[src/rtl/gray_conv_sched_if.sv]
// Bus between two Gray-coded position sources and the shared Gray-to-binary scheduler.
// The master side drives the request and code lines; the slave side returns results.
interface gray_conv_sched_if #(
    parameter int WIDTH = 4
);
    logic             req0;
    logic [WIDTH-1:0] gray0;
    logic             req1;
    logic [WIDTH-1:0] gray1;
    logic             ack0;
    logic             ack1;
    logic [WIDTH-1:0] bin_out;
    logic             bin_valid;
    logic             bin_src;
    logic             step_err;
    logic [7:0]       err_cnt;

    modport master (
        output req0, gray0, req1, gray1,
        input  ack0, ack1, bin_out, bin_valid, bin_src, step_err, err_cnt
    );

    modport slave (
        input  req0, gray0, req1, gray1,
        output ack0, ack1, bin_out, bin_valid, bin_src, step_err, err_cnt
    );
endinterface

[src/rtl/gray_conv_sched.sv]
// Round-robin scheduler that shares one Gray-to-binary converter between two Gray sources,
// returning the binary result with an acknowledge and flagging multi-bit Gray steps per channel.
module gray_conv_sched #(
    parameter int WIDTH = 4
) (
    input  logic               clk,
    input  logic               rst,
    gray_conv_sched_if.slave   bus
);
    typedef enum logic [1:0] {IDLE, CONV, DONE} state_t;

    state_t           state_q, state_d;
    logic [WIDTH-1:0] g_lat_q, g_lat_d;
    logic             sel_q, sel_d;
    logic             rr_q, rr_d;
    logic [1:0]       hist_q, hist_d;
    logic [WIDTH-1:0] last_g_q [2];
    logic [WIDTH-1:0] last_g_d [2];
    logic [WIDTH-1:0] bin_out_q, bin_out_d;
    logic             bin_src_q, bin_src_d;
    logic             ack0_q, ack0_d;
    logic             ack1_q, ack1_d;
    logic             bin_valid_q, bin_valid_d;
    logic             step_err_q, step_err_d;
    logic [7:0]       err_cnt_q, err_cnt_d;
    logic             grant_ch;
    logic             bad_step;

    function automatic logic [WIDTH-1:0] gray2bin(input logic [WIDTH-1:0] g);
        logic [WIDTH-1:0] b;
        b = g;
        for (int i = WIDTH - 2; i >= 0; i--) begin
            b[i] = b[i+1] ^ g[i];
        end
        return b;
    endfunction

    function automatic int unsigned popcount(input logic [WIDTH-1:0] v);
        int unsigned n;
        n = 0;
        for (int i = 0; i < WIDTH; i++) begin
            n = n + 32'(v[i]);
        end
        return n;
    endfunction

    always_ff @(posedge clk) begin
        if (rst) begin
            state_q     <= IDLE;
            g_lat_q     <= '0;
            sel_q       <= 1'b0;
            rr_q        <= 1'b0;
            hist_q      <= 2'b00;
            last_g_q[0] <= '0;
            last_g_q[1] <= '0;
            bin_out_q   <= '0;
            bin_src_q   <= 1'b0;
            ack0_q      <= 1'b0;
            ack1_q      <= 1'b0;
            bin_valid_q <= 1'b0;
            step_err_q  <= 1'b0;
            err_cnt_q   <= 8'd0;
        end else begin
            state_q     <= state_d;
            g_lat_q     <= g_lat_d;
            sel_q       <= sel_d;
            rr_q        <= rr_d;
            hist_q      <= hist_d;
            last_g_q[0] <= last_g_d[0];
            last_g_q[1] <= last_g_d[1];
            bin_out_q   <= bin_out_d;
            bin_src_q   <= bin_src_d;
            ack0_q      <= ack0_d;
            ack1_q      <= ack1_d;
            bin_valid_q <= bin_valid_d;
            step_err_q  <= step_err_d;
            err_cnt_q   <= err_cnt_d;
        end
    end

    always_comb begin
        state_d = state_q;
        case (state_q)
            IDLE:    if (bus.req0 || bus.req1) state_d = CONV;
            CONV:    state_d = DONE;
            DONE:    state_d = IDLE;
            default: state_d = IDLE;
        endcase
    end

    // On a tie the pointer names the channel that was not served last.
    assign grant_ch = (bus.req0 && bus.req1) ? rr_q : bus.req1;
    assign bad_step = hist_q[sel_q] && (popcount(g_lat_q ^ last_g_q[sel_q]) > 32'd1);

    always_comb begin
        g_lat_d     = g_lat_q;
        sel_d       = sel_q;
        rr_d        = rr_q;
        hist_d      = hist_q;
        last_g_d[0] = last_g_q[0];
        last_g_d[1] = last_g_q[1];
        bin_out_d   = bin_out_q;
        bin_src_d   = bin_src_q;
        ack0_d      = 1'b0;
        ack1_d      = 1'b0;
        bin_valid_d = 1'b0;
        step_err_d  = 1'b0;
        err_cnt_d   = err_cnt_q;
        case (state_q)
            IDLE: begin
                if (bus.req0 || bus.req1) begin
                    sel_d   = grant_ch;
                    g_lat_d = grant_ch ? bus.gray1 : bus.gray0;
                end
            end
            // Result and pulses are registered here so they are visible throughout DONE.
            CONV: begin
                bin_out_d   = gray2bin(g_lat_q);
                bin_src_d   = sel_q;
                ack0_d      = ~sel_q;
                ack1_d      = sel_q;
                bin_valid_d = 1'b1;
                step_err_d  = bad_step;
                if (bad_step && (err_cnt_q != 8'hFF)) err_cnt_d = err_cnt_q + 8'd1;
            end
            DONE: begin
                last_g_d[sel_q] = g_lat_q;
                hist_d[sel_q]   = 1'b1;
                rr_d            = ~sel_q;
            end
            default: ;
        endcase
    end

    assign bus.ack0      = ack0_q;
    assign bus.ack1      = ack1_q;
    assign bus.bin_out   = bin_out_q;
    assign bus.bin_valid = bin_valid_q;
    assign bus.bin_src   = bin_src_q;
    assign bus.step_err  = step_err_q;
    assign bus.err_cnt   = err_cnt_q;
endmodule

[src/flat_wrapper.sv]
// flat-port wrapper written by rule: the top's interface ports become plain ports
module gray_conv_sched_flat 
#(
    parameter int WIDTH = 4
)
  (clk, rst, bus_req0, bus_gray0, bus_req1, bus_gray1, bus_ack0, bus_ack1, bus_bin_out, bus_bin_valid, bus_bin_src, bus_step_err, bus_err_cnt);
  gray_conv_sched_if #(.WIDTH(WIDTH)) bus_i ();
  input  logic clk;
  input  logic rst;
  input wire logic [$bits(bus_i.req0)-1:0] bus_req0;
  input wire logic [$bits(bus_i.gray0)-1:0] bus_gray0;
  input wire logic [$bits(bus_i.req1)-1:0] bus_req1;
  input wire logic [$bits(bus_i.gray1)-1:0] bus_gray1;
  output wire logic [$bits(bus_i.ack0)-1:0] bus_ack0;
  output wire logic [$bits(bus_i.ack1)-1:0] bus_ack1;
  output wire logic [$bits(bus_i.bin_out)-1:0] bus_bin_out;
  output wire logic [$bits(bus_i.bin_valid)-1:0] bus_bin_valid;
  output wire logic [$bits(bus_i.bin_src)-1:0] bus_bin_src;
  output wire logic [$bits(bus_i.step_err)-1:0] bus_step_err;
  output wire logic [$bits(bus_i.err_cnt)-1:0] bus_err_cnt;
  assign bus_i.req0 = bus_req0;
  assign bus_i.gray0 = bus_gray0;
  assign bus_i.req1 = bus_req1;
  assign bus_i.gray1 = bus_gray1;
  assign bus_ack0 = bus_i.ack0;
  assign bus_ack1 = bus_i.ack1;
  assign bus_bin_out = bus_i.bin_out;
  assign bus_bin_valid = bus_i.bin_valid;
  assign bus_bin_src = bus_i.bin_src;
  assign bus_step_err = bus_i.step_err;
  assign bus_err_cnt = bus_i.err_cnt;
  gray_conv_sched #(.WIDTH(WIDTH)) u_core (.clk(clk), .rst(rst), .bus(bus_i));
endmodule
[config.mk]
export PLATFORM = ihp-sg13g2
export DESIGN_NAME = gray_conv_sched_flat
export DESIGN_NICKNAME = d
export VERILOG_FILES = /design/src/rtl/gray_conv_sched_if.sv /design/src/rtl/gray_conv_sched.sv /design/src/flat_wrapper.sv
export SDC_FILE = /design/constraint.sdc
export NUM_CORES = 1
export LEC_CHECK = 0
export BUFFER_PORTS_ARGS = -buffer_cell sg13g2_buf_2
export CORE_MARGIN = 22
export CORE_UTILIZATION = 60
export DETAILED_ROUTE_END_ITERATION = 16
export GPL_TIMING_DRIVEN = 0
export HOLD_SLACK_MARGIN = 0.02
export PLACE_DENSITY = 0.9
export SYNTH_ARGS = -nofsm -noshare
export SYNTH_HDL_FRONTEND = slang
export SYNTH_SLANG_ARGS = --single-unit
[constraint.sdc]
create_clock -name clk -period 2.09 [get_ports clk]
set_clock_uncertainty 0.15 [all_clocks]
set_input_delay 0.209 -clock clk [delete_from_list [all_inputs] [get_ports clk]]
set_output_delay 0.209 -clock clk [all_outputs]
set_load 0.02 [all_outputs]
==> results of run 1 <==
## logic make-up after synthesis
logic type / share of synthesized area
other: 0.00228
XOR/XNOR: 0.0364
multiplexers: 0.0586
AND/OR/NAND/NOR: 0.220
flip-flops: 0.553
AO/OA/AOI/OAI: 0.0973
buffers and inverters: 0.0324
## cell usage after synthesis (2+ instances only)
cell type,n
xnor2_1,4
or3_1,3
mux2_2,3
xor2_1,4
nor2b_1,5
nor3_2,2
nor3_1,4
nand2_1,25
a221oi_1,2
o21ai_1,9
a21oi_1,22
nand2b_1,9
nor2_1,21
dfrbpq_1,36
inv_1,7
mux2_1,7
nand3_1,7
buf_1,7
## per-stage QoR
step                std cells  setup slack [ps]
global placement          247               579
floorplan                 220               660
CTS                       268               409
global route              268               346
detailed placement        255               422
finish                    268               399
## layer usage
layer	track usage	routed length (um)
Metal2	0.172	3330
Metal3	0.0833	2130
Metal4	0	105
Metal5	0	0
## cell usage in the layout (no fill, tap or decap)
master / instances
mux2_1: 7
or4_1: 1
a21oi_1: 22
xor2_1: 4
or3_1: 3
or2_1: 1
tiehi: 36
and4_1: 1
nand2b_1: 9
nor3_1: 4
buf_4: 10
nand3_1: 7
buf_2: 27
nor2b_1: 5
nor2_1: 21
xnor2_1: 4
nand2_1: 25
dfrbpq_1: 36
nor3_2: 2
a221oi_1: 2
buf_1: 15
mux2_2: 3
inv_1: 11
nand4_1: 1
nor4_1: 1
o21ai_1: 9
and2_1: 1
## final timing paths
| check | depth (start not counted) | from | end |
|---|---|---|---|
| setup / recovery | 8 | flop | u_core.bus.err_cnt[4]$_SDFFE_PP0P_ |
| hold / removal | 3 | rst | u_core.bus.err_cnt[4]$_SDFFE_PP0P_ |
| setup reg to reg | 8 | flop | u_core.bus.err_cnt[4]$_SDFFE_PP0P_ |
| hold reg to reg | 2 | u_core.last_g_q[0][1]$_SDFFE_PP0P_ | u_core.last_g_q[0][1]$_SDFFE_PP0P_ |
## sequential cells by signal, indices dropped and copies added (netlist names), named ones only
signal	cells
u_core.sel_q	1
u_core.bus.bin_out	4
u_core.rr_q	1
u_core.bus.bin_valid	1
u_core.bus.bin_src	1
u_core.bus.err_cnt	8
u_core.bus.ack1	1
u_core.hist_q	2
u_core.bus.step_err	1
u_core.bus.ack0	1
u_core.last_g_q	8
u_core.state_q	2
u_core.g_lat_q	4
## worst min-delay path, stage by stage
cell	delay, ps
buf_1	80
nor2_1	40
mux2_1	110
## power by group through the flow
stage	clock network (W)	logic [W]	registers [W]
after floorplan	0	0.0000804	0.000994
after global placement	0	0.000111	0.000995
after detailed placement	0	0.000119	0.000996
after CTS	0.000327	0.000120	0.000985
after global routing	0.000347	0.000136	0.000987
final	0.000318	0.000122	0.000985
## cell type report
cell class	instances	share of cell area
Sequential cell	36	0.453
Multi-Input combinational cell	133	0.337
Tie cell	36	0.0670
Inverter	7	0.00978
Buffer	8	0.0168
Timing Repair Buffer	35	0.0777
Clock buffer	9	0.0335
Clock inverter	4	0.00559
==> flow_summary.json, run 1 <==
{
  "status": "finished, final reports clean",
  "pwr-share-clk": 0.223,
  "ys_warn_count": 1,
  "clk_latency_ps": 220,
  "globalRouteTotalUtil": 0.0609,
  "cts_resized": 0,
  "combinationalPowerShare": 0.086,
  "syn_area_sq_um": 3190,
  "ys_types": 26,
  "overflow": 0,
  "end_kind": "flop",
  "power.share.sequential": 0.691,
  "finalCritPeriodShare": 0.809,
  "yosys.area.top_type_share": 0.553,
  "cpPeakStageDelay_ps": 240,
  "fmax_mhz": 591,
  "rsz0062_at_grt": "no",
  "tns_ps": 0,
  "insertedDiodeCount": 0,
  "wirelength_mm": 5.57,
  "ys_top_cells_by_area": "dfrbpq_1, a21oi_1, nand2_1",
  "finalNetCount": 278,
  "vias": 1429,
  "powerDensity_nw_per_um2": 366,
  "grt_pass1_vias": 1432,
  "cts_tree": "done",
  "arrival_ps": 1640,
  "tightest_slew_ps": 325,
  "crit_chain": "mux2_2 > xor2_1 > a221oi_1 > or4_1 > buf_4 > buf_1 > nor3_2 > mux2_1",
  "hold_violations": 0,
  "cp_max_fo": 8,
  "vias_per_cell": 5.33,
  "yosys_register_bits": 36,
  "clk_pin_slew_worst_paths_ps": 40,
  "timing.hold.ws_ps": 116,
  "ir_worst_vdd_mv": 4.33,
  "drv_fanout": 0,
  "die_w_um": 117,
  "hpwl_mm": 4.36,
  "ctsHoldBuffers": 0,
  "layout_min_cycle_time_ps": 1690,
  "place_congestion": 0.507,
  "dpl-instance-area_sq_um": 3740,
  "initial_core_util": 0.612,
  "yosysSeqAreaShare": 0.553,
  "finalSetupViolCount": 0,
  "switching_share": 0.172,
  "fin_util": 0.749,
  "die_y_um": 117,
  "multi_input_area_sq_um": 1310,
  "yosysTopAreaCell": "dfrbpq_1",
  "seqCellArea_sq_um": 1760,
  "tap_cells": 0,
  "p_sw_w": 0.000244,
  "path_delay_family": "multiplexers",
  "grt_pass1_wl_mm": 9.09,
  "drt-initial-drc-count": 79,
  "wl_per_cell_um": 20.8,
  "syn_to_final_growth_pct": 22.3,
  "clockBufferDepth": 2,
  "num_rows": 19,
  "postRouteAntennaNets": 0,
  "port-buffer-count": 27,
  "leakage_nw": 99.2,
  "start_kind": "flop",
  "first_pass_iters": 4,
  "postSynthCellCount": 185,
  "die_area_sq_um": 13700,
  "num_io_pins": 29,
  "synth_ff_type": "dfrbpq_1",
  "worstPathRequired_ps": 2040,
  "grt_antenna_before_repair": 0,
  "path_buf_inv": 2,
  "fillers": 243,
  "rrSetupSlack_ps": 400,
  "drive_above_1_share": 0.157,
  "grt_max_degree": 9,
  "cp_slowest_cell": "dfrbpq_1",
  "fin_area_sq_um": 3900,
  "power.total_w": 0.00142,
  "htree_levels": 3,
  "maxCapViolations": 0,
  "drc_errors": 0,
  "hold_path_class": "primary input to flop",
  "numCtsBuffers": 9,
  "cts_root_buf": "buf_4",
  "post_cts.repair.setup_buffers": 0,
  "core_sq_um": 5210,
  "avgSynthCellArea_sq_um": 17.2,
  "slew_violations": 0,
  "relSlewSlack": 0.871,
  "intPower_w": 0.00118,
  "clock-sinks": 36,
  "critPathKind": "flop to flop"
}
(Power assumes the default switching activity.)
==> run 2, diff against run 1 <==
--- a/config.mk
+++ b/config.mk
@@ -5,13 +5,14 @@
 export SDC_FILE = /design/constraint.sdc
 export NUM_CORES = 1
 export LEC_CHECK = 0
+export ABC_AREA = 1
 export BUFFER_PORTS_ARGS = -buffer_cell sg13g2_buf_2
 export CORE_MARGIN = 22
-export CORE_UTILIZATION = 60
+export CORE_UTILIZATION = 51
 export DETAILED_ROUTE_END_ITERATION = 16
 export GPL_TIMING_DRIVEN = 0
 export HOLD_SLACK_MARGIN = 0.02
-export PLACE_DENSITY = 0.9
+export PLACE_DENSITY = 0.81
 export SYNTH_ARGS = -nofsm -noshare
 export SYNTH_HDL_FRONTEND = slang
 export SYNTH_SLANG_ARGS = --single-unit
==> constraint.sdc (replaced) <==
create_clock -name clk -period 1.37 [get_ports clk]
set_clock_uncertainty 0.15 [all_clocks]
set_input_delay 0.137 -clock clk [delete_from_list [all_inputs] [get_ports clk]]
set_output_delay 0.137 -clock clk [all_outputs]
set_load 0.02 [all_outputs]
==> flow_summary.json, run 2 <==
{
  "yosysTopAreaCell": "dfrbpq_1",
  "grt_pass1_wl_mm": 9.69,
  "tns_ps": -551,
  "hpwl_mm": 4.44,
  "wl_metal4_um": 327,
  "r2r_start": "u_core.bus.err_cnt[1]$_SDFFE_PP0P_",
  "ys_types": 22,
  "die_y_um": 124,
  "numCtsBuffers": 9,
  "crit_start": "u_core.bus.err_cnt[1]$_SDFFE_PP0P_",
  "synthSimpleGateAreaFrac": 0.213,
  "die_area_sq_um": 15300,
  "cp_max_fo": 4,
  "die_w_um": 124,
  "drt-initial-drc-count": 97,
  "clk_latency_ps": 220,
  "worstPathRequired_ps": 1330,
  "synthMostInstantiatedCell": "dfrbpq_1",
  "leakage_nw": 131,
  "finalSetupViolCount": 8,
  "setup_ws_ps": -86.5,
  "hp-start": "bus_req1",
  "core_sq_um": 5990,
  "violations": "negative setup slack",
  "layout_commonest_cell": "tiehi",
  "synthXorXnorAreaFrac": 0.0403,
  "clk_pin_slew_worst_paths_ps": 40,
  "cts_root_buf": "buf_4",
  "hold_depth": 4,
  "wl_metal2_mm": 3.51,
  "slew_violations": 0,
  "vias_per_cell": 5.33,
  "ys_top_cells_by_area": "dfrbpq_1, nand2_1, a21oi_1",
  "num_rows": 20,
  "finalNetCount": 318,
  "powerDensity_nw_per_um2": 537,
  "layout_min_cycle_time_ps": 1460,
  "num_io_pins": 29,
  "wl_metal3_mm": 2.55,
  "vias": 1642,
  "tap_cells": 0,
  "drc_errors": 0,
  "grt_antenna_before_repair": 0,
  "postRouteAntennaNets": 0,
  "syn_area_sq_um": 3240,
  "tightest_slew_ps": 219,
  "finalCritPeriodShare": 1.06,
  "synth_compound_area_frac": 0.140,
  "hold_violations": 0,
  "avgSynthCellArea_sq_um": 15.7,
  "end_kind": "flop",
  "port-buffer-count": 28,
  "place_congestion": 0.471,
  "grt_max_degree": 9,
  "min_to": "u_core.g_lat_q[2]$_SDFFE_PP0P_",
  "first_pass_iters": 4,
  "htree_levels": 3,
  "hold_path_class": "primary input to flop",
  "synth_ff_type": "dfrbpq_1",
  "insertedDiodeCount": 0,
  "status": "finished with violations",
  "rrSetupSlack_ps": -90,
  "initial_core_util": 0.542,
  "yosys.area.top_type_share": 0.544,
  "wl_per_cell_um": 20.7,
  "timing.hold.ws_ps": 82.5,
  "syn_to_final_growth_pct": 32.0,
  "arrival_ps": 1420,
  "highest_layer": "Metal4",
  "synth_comb_area_leader": "simple AND/OR/NAND/NOR gates",
  "ir_worst_vdd_mv": 6.77,
  "ys_warn_count": 1,
  "drive_above_1_share": 0.279,
  "clockBufferDepth": 2,
  "grt_pass1_vias": 1544,
  "yosysSeqAreaShare": 0.544,
  "start_kind": "flop",
  "overflow": 0,
  "yosys_register_bits": 36,
  "reg2reg_to": "u_core.bus.err_cnt[4]$_SDFFE_PP0P_",
  "fmax_mhz": 687,
  "muxShareOfSynthArea": 0,
  "power.total_w": 0.00230,
  "r2r_cells": 13,
  "rsz0062_at_grt": "yes",
  "ys_top_cells_by_count": "dfrbpq_1, nand2_1, a21oi_1, inv_1, nor2_1",
  "drv_fanout": 0,
  "wirelength_mm": 6.38,
  "relSlewSlack": 0.913,
  "clock-sinks": 36,
  "final_cell_mix": "tiehi, buf_2, dfrbpq_1, inv_1, a21oi_1",
  "cts_tree": "done",
  "globalRouteTotalUtil": 0.0587,
  "critPathKind": "flop to flop",
  "maxCapViolations": 0,
  "postSynthCellCount": 206
}
run 2: changes by cell type in the layout (fill, tap and decap cells not counted), moves of 7 or more:
cell / change
dlygate4sd3_1: +9
nor2_1: -8
mux2_1: -7
inv_1: +15
nor2_2: +10
o21ai_1: +8
nand2_2: +20
nand2b_1: -9
run 2: worst max path at each step:
stage | end | slack (ps) | cells past startpoint
final | u_core.bus.err_cnt[4]$_SDFFE_PP0P_ | -90 | 13
after global routing | u_core.bus.err_cnt[7]$_SDFFE_PP0P_ | -190 | 13
after CTS | u_core.bus.err_cnt[3]$_SDFFE_PP0P_ | -40 | 13
after detailed placement | u_core.bus.err_cnt[3]$_SDFFE_PP0P_ | -170 | 12
after global placement | u_core.bus.err_cnt[3]$_SDFFE_PP0P_ | -110 | 13
after floorplan | u_core.bus.err_cnt[5]$_SDFFE_PP0P_ | 40 | 13
run 2: kinds of logic (layout without fill, tap and decap cells):
family / Yosys count / after routing
buf+inv: 31 / 98
flops: 36 / 36
other cells: 1 / 36
xor+xnor: 9 / 9
simple gates: 82 / 82
compound gates: 47 / 47
run 2: final cells by class:
cell class | instances | area [sq um]
flip-flops and latches | 36 | 1770
fillers | 283 | 1700
multi-input cells | 138 | 1350
repair buffers | 54 | 548
tie cells | 36 | 261
inverters | 27 | 167
clock buffers | 9 | 131
plain buffers | 4 | 36.3
clock inverters | 4 | 21.8
run 2: routing by layer:
metal   track usage  up-vias
Metal2        0.164      726
Metal3       0.0815       46
Metal1            -      870
Metal4     0.000305        0
Metal5            0        -
run 2: worst max-delay path, cell delays in order (launching register included):
cell and delay, ps:
dfrbpq_2 200, nand2_2 70, nor2_2 70, and2_1 120, nand2_1 80, nor2_1 90
inv_1 70, nor2_2 90, nand2_2 80, nand3_1 70, buf_2 110, inv_4 40
nor2_2 60, nor2_1 40
run 2: repair_timing:
| item | 4_1_cts | 5_1_grt |
|---|---|---|
| endpoints found under the setup margin | 8 | 9 |
| pin swaps | 3 | 9 |
| hold buffers | 9 | 0 |
| gates resized for setup | 9 | 22 |
| endpoints found under the hold margin | 6 | 0 |
| setup buffers | 6 | 5 |
run 2: report_power, final:
group | internal, W | total [W] | switching, W
Combinational | 0.000126 | 0.000291 | 0.000165
Clock | 0.000249 | 0.000495 | 0.000246
Sequential | 0.00149 | 0.00152 | 0.0000269
run 2: per-stage QoR:
step	cells	util	worst slack, ps	cell area, sq um
after detailed placement	276	0.635	-172	3800
after global placement	269	0.627	-114	3750
final	308	0.715	-86.5	4280
after global routing	308	0.715	-187	4280
after floorplan	241	-	43.2	3500
after CTS	304	0.696	-37.6	4170
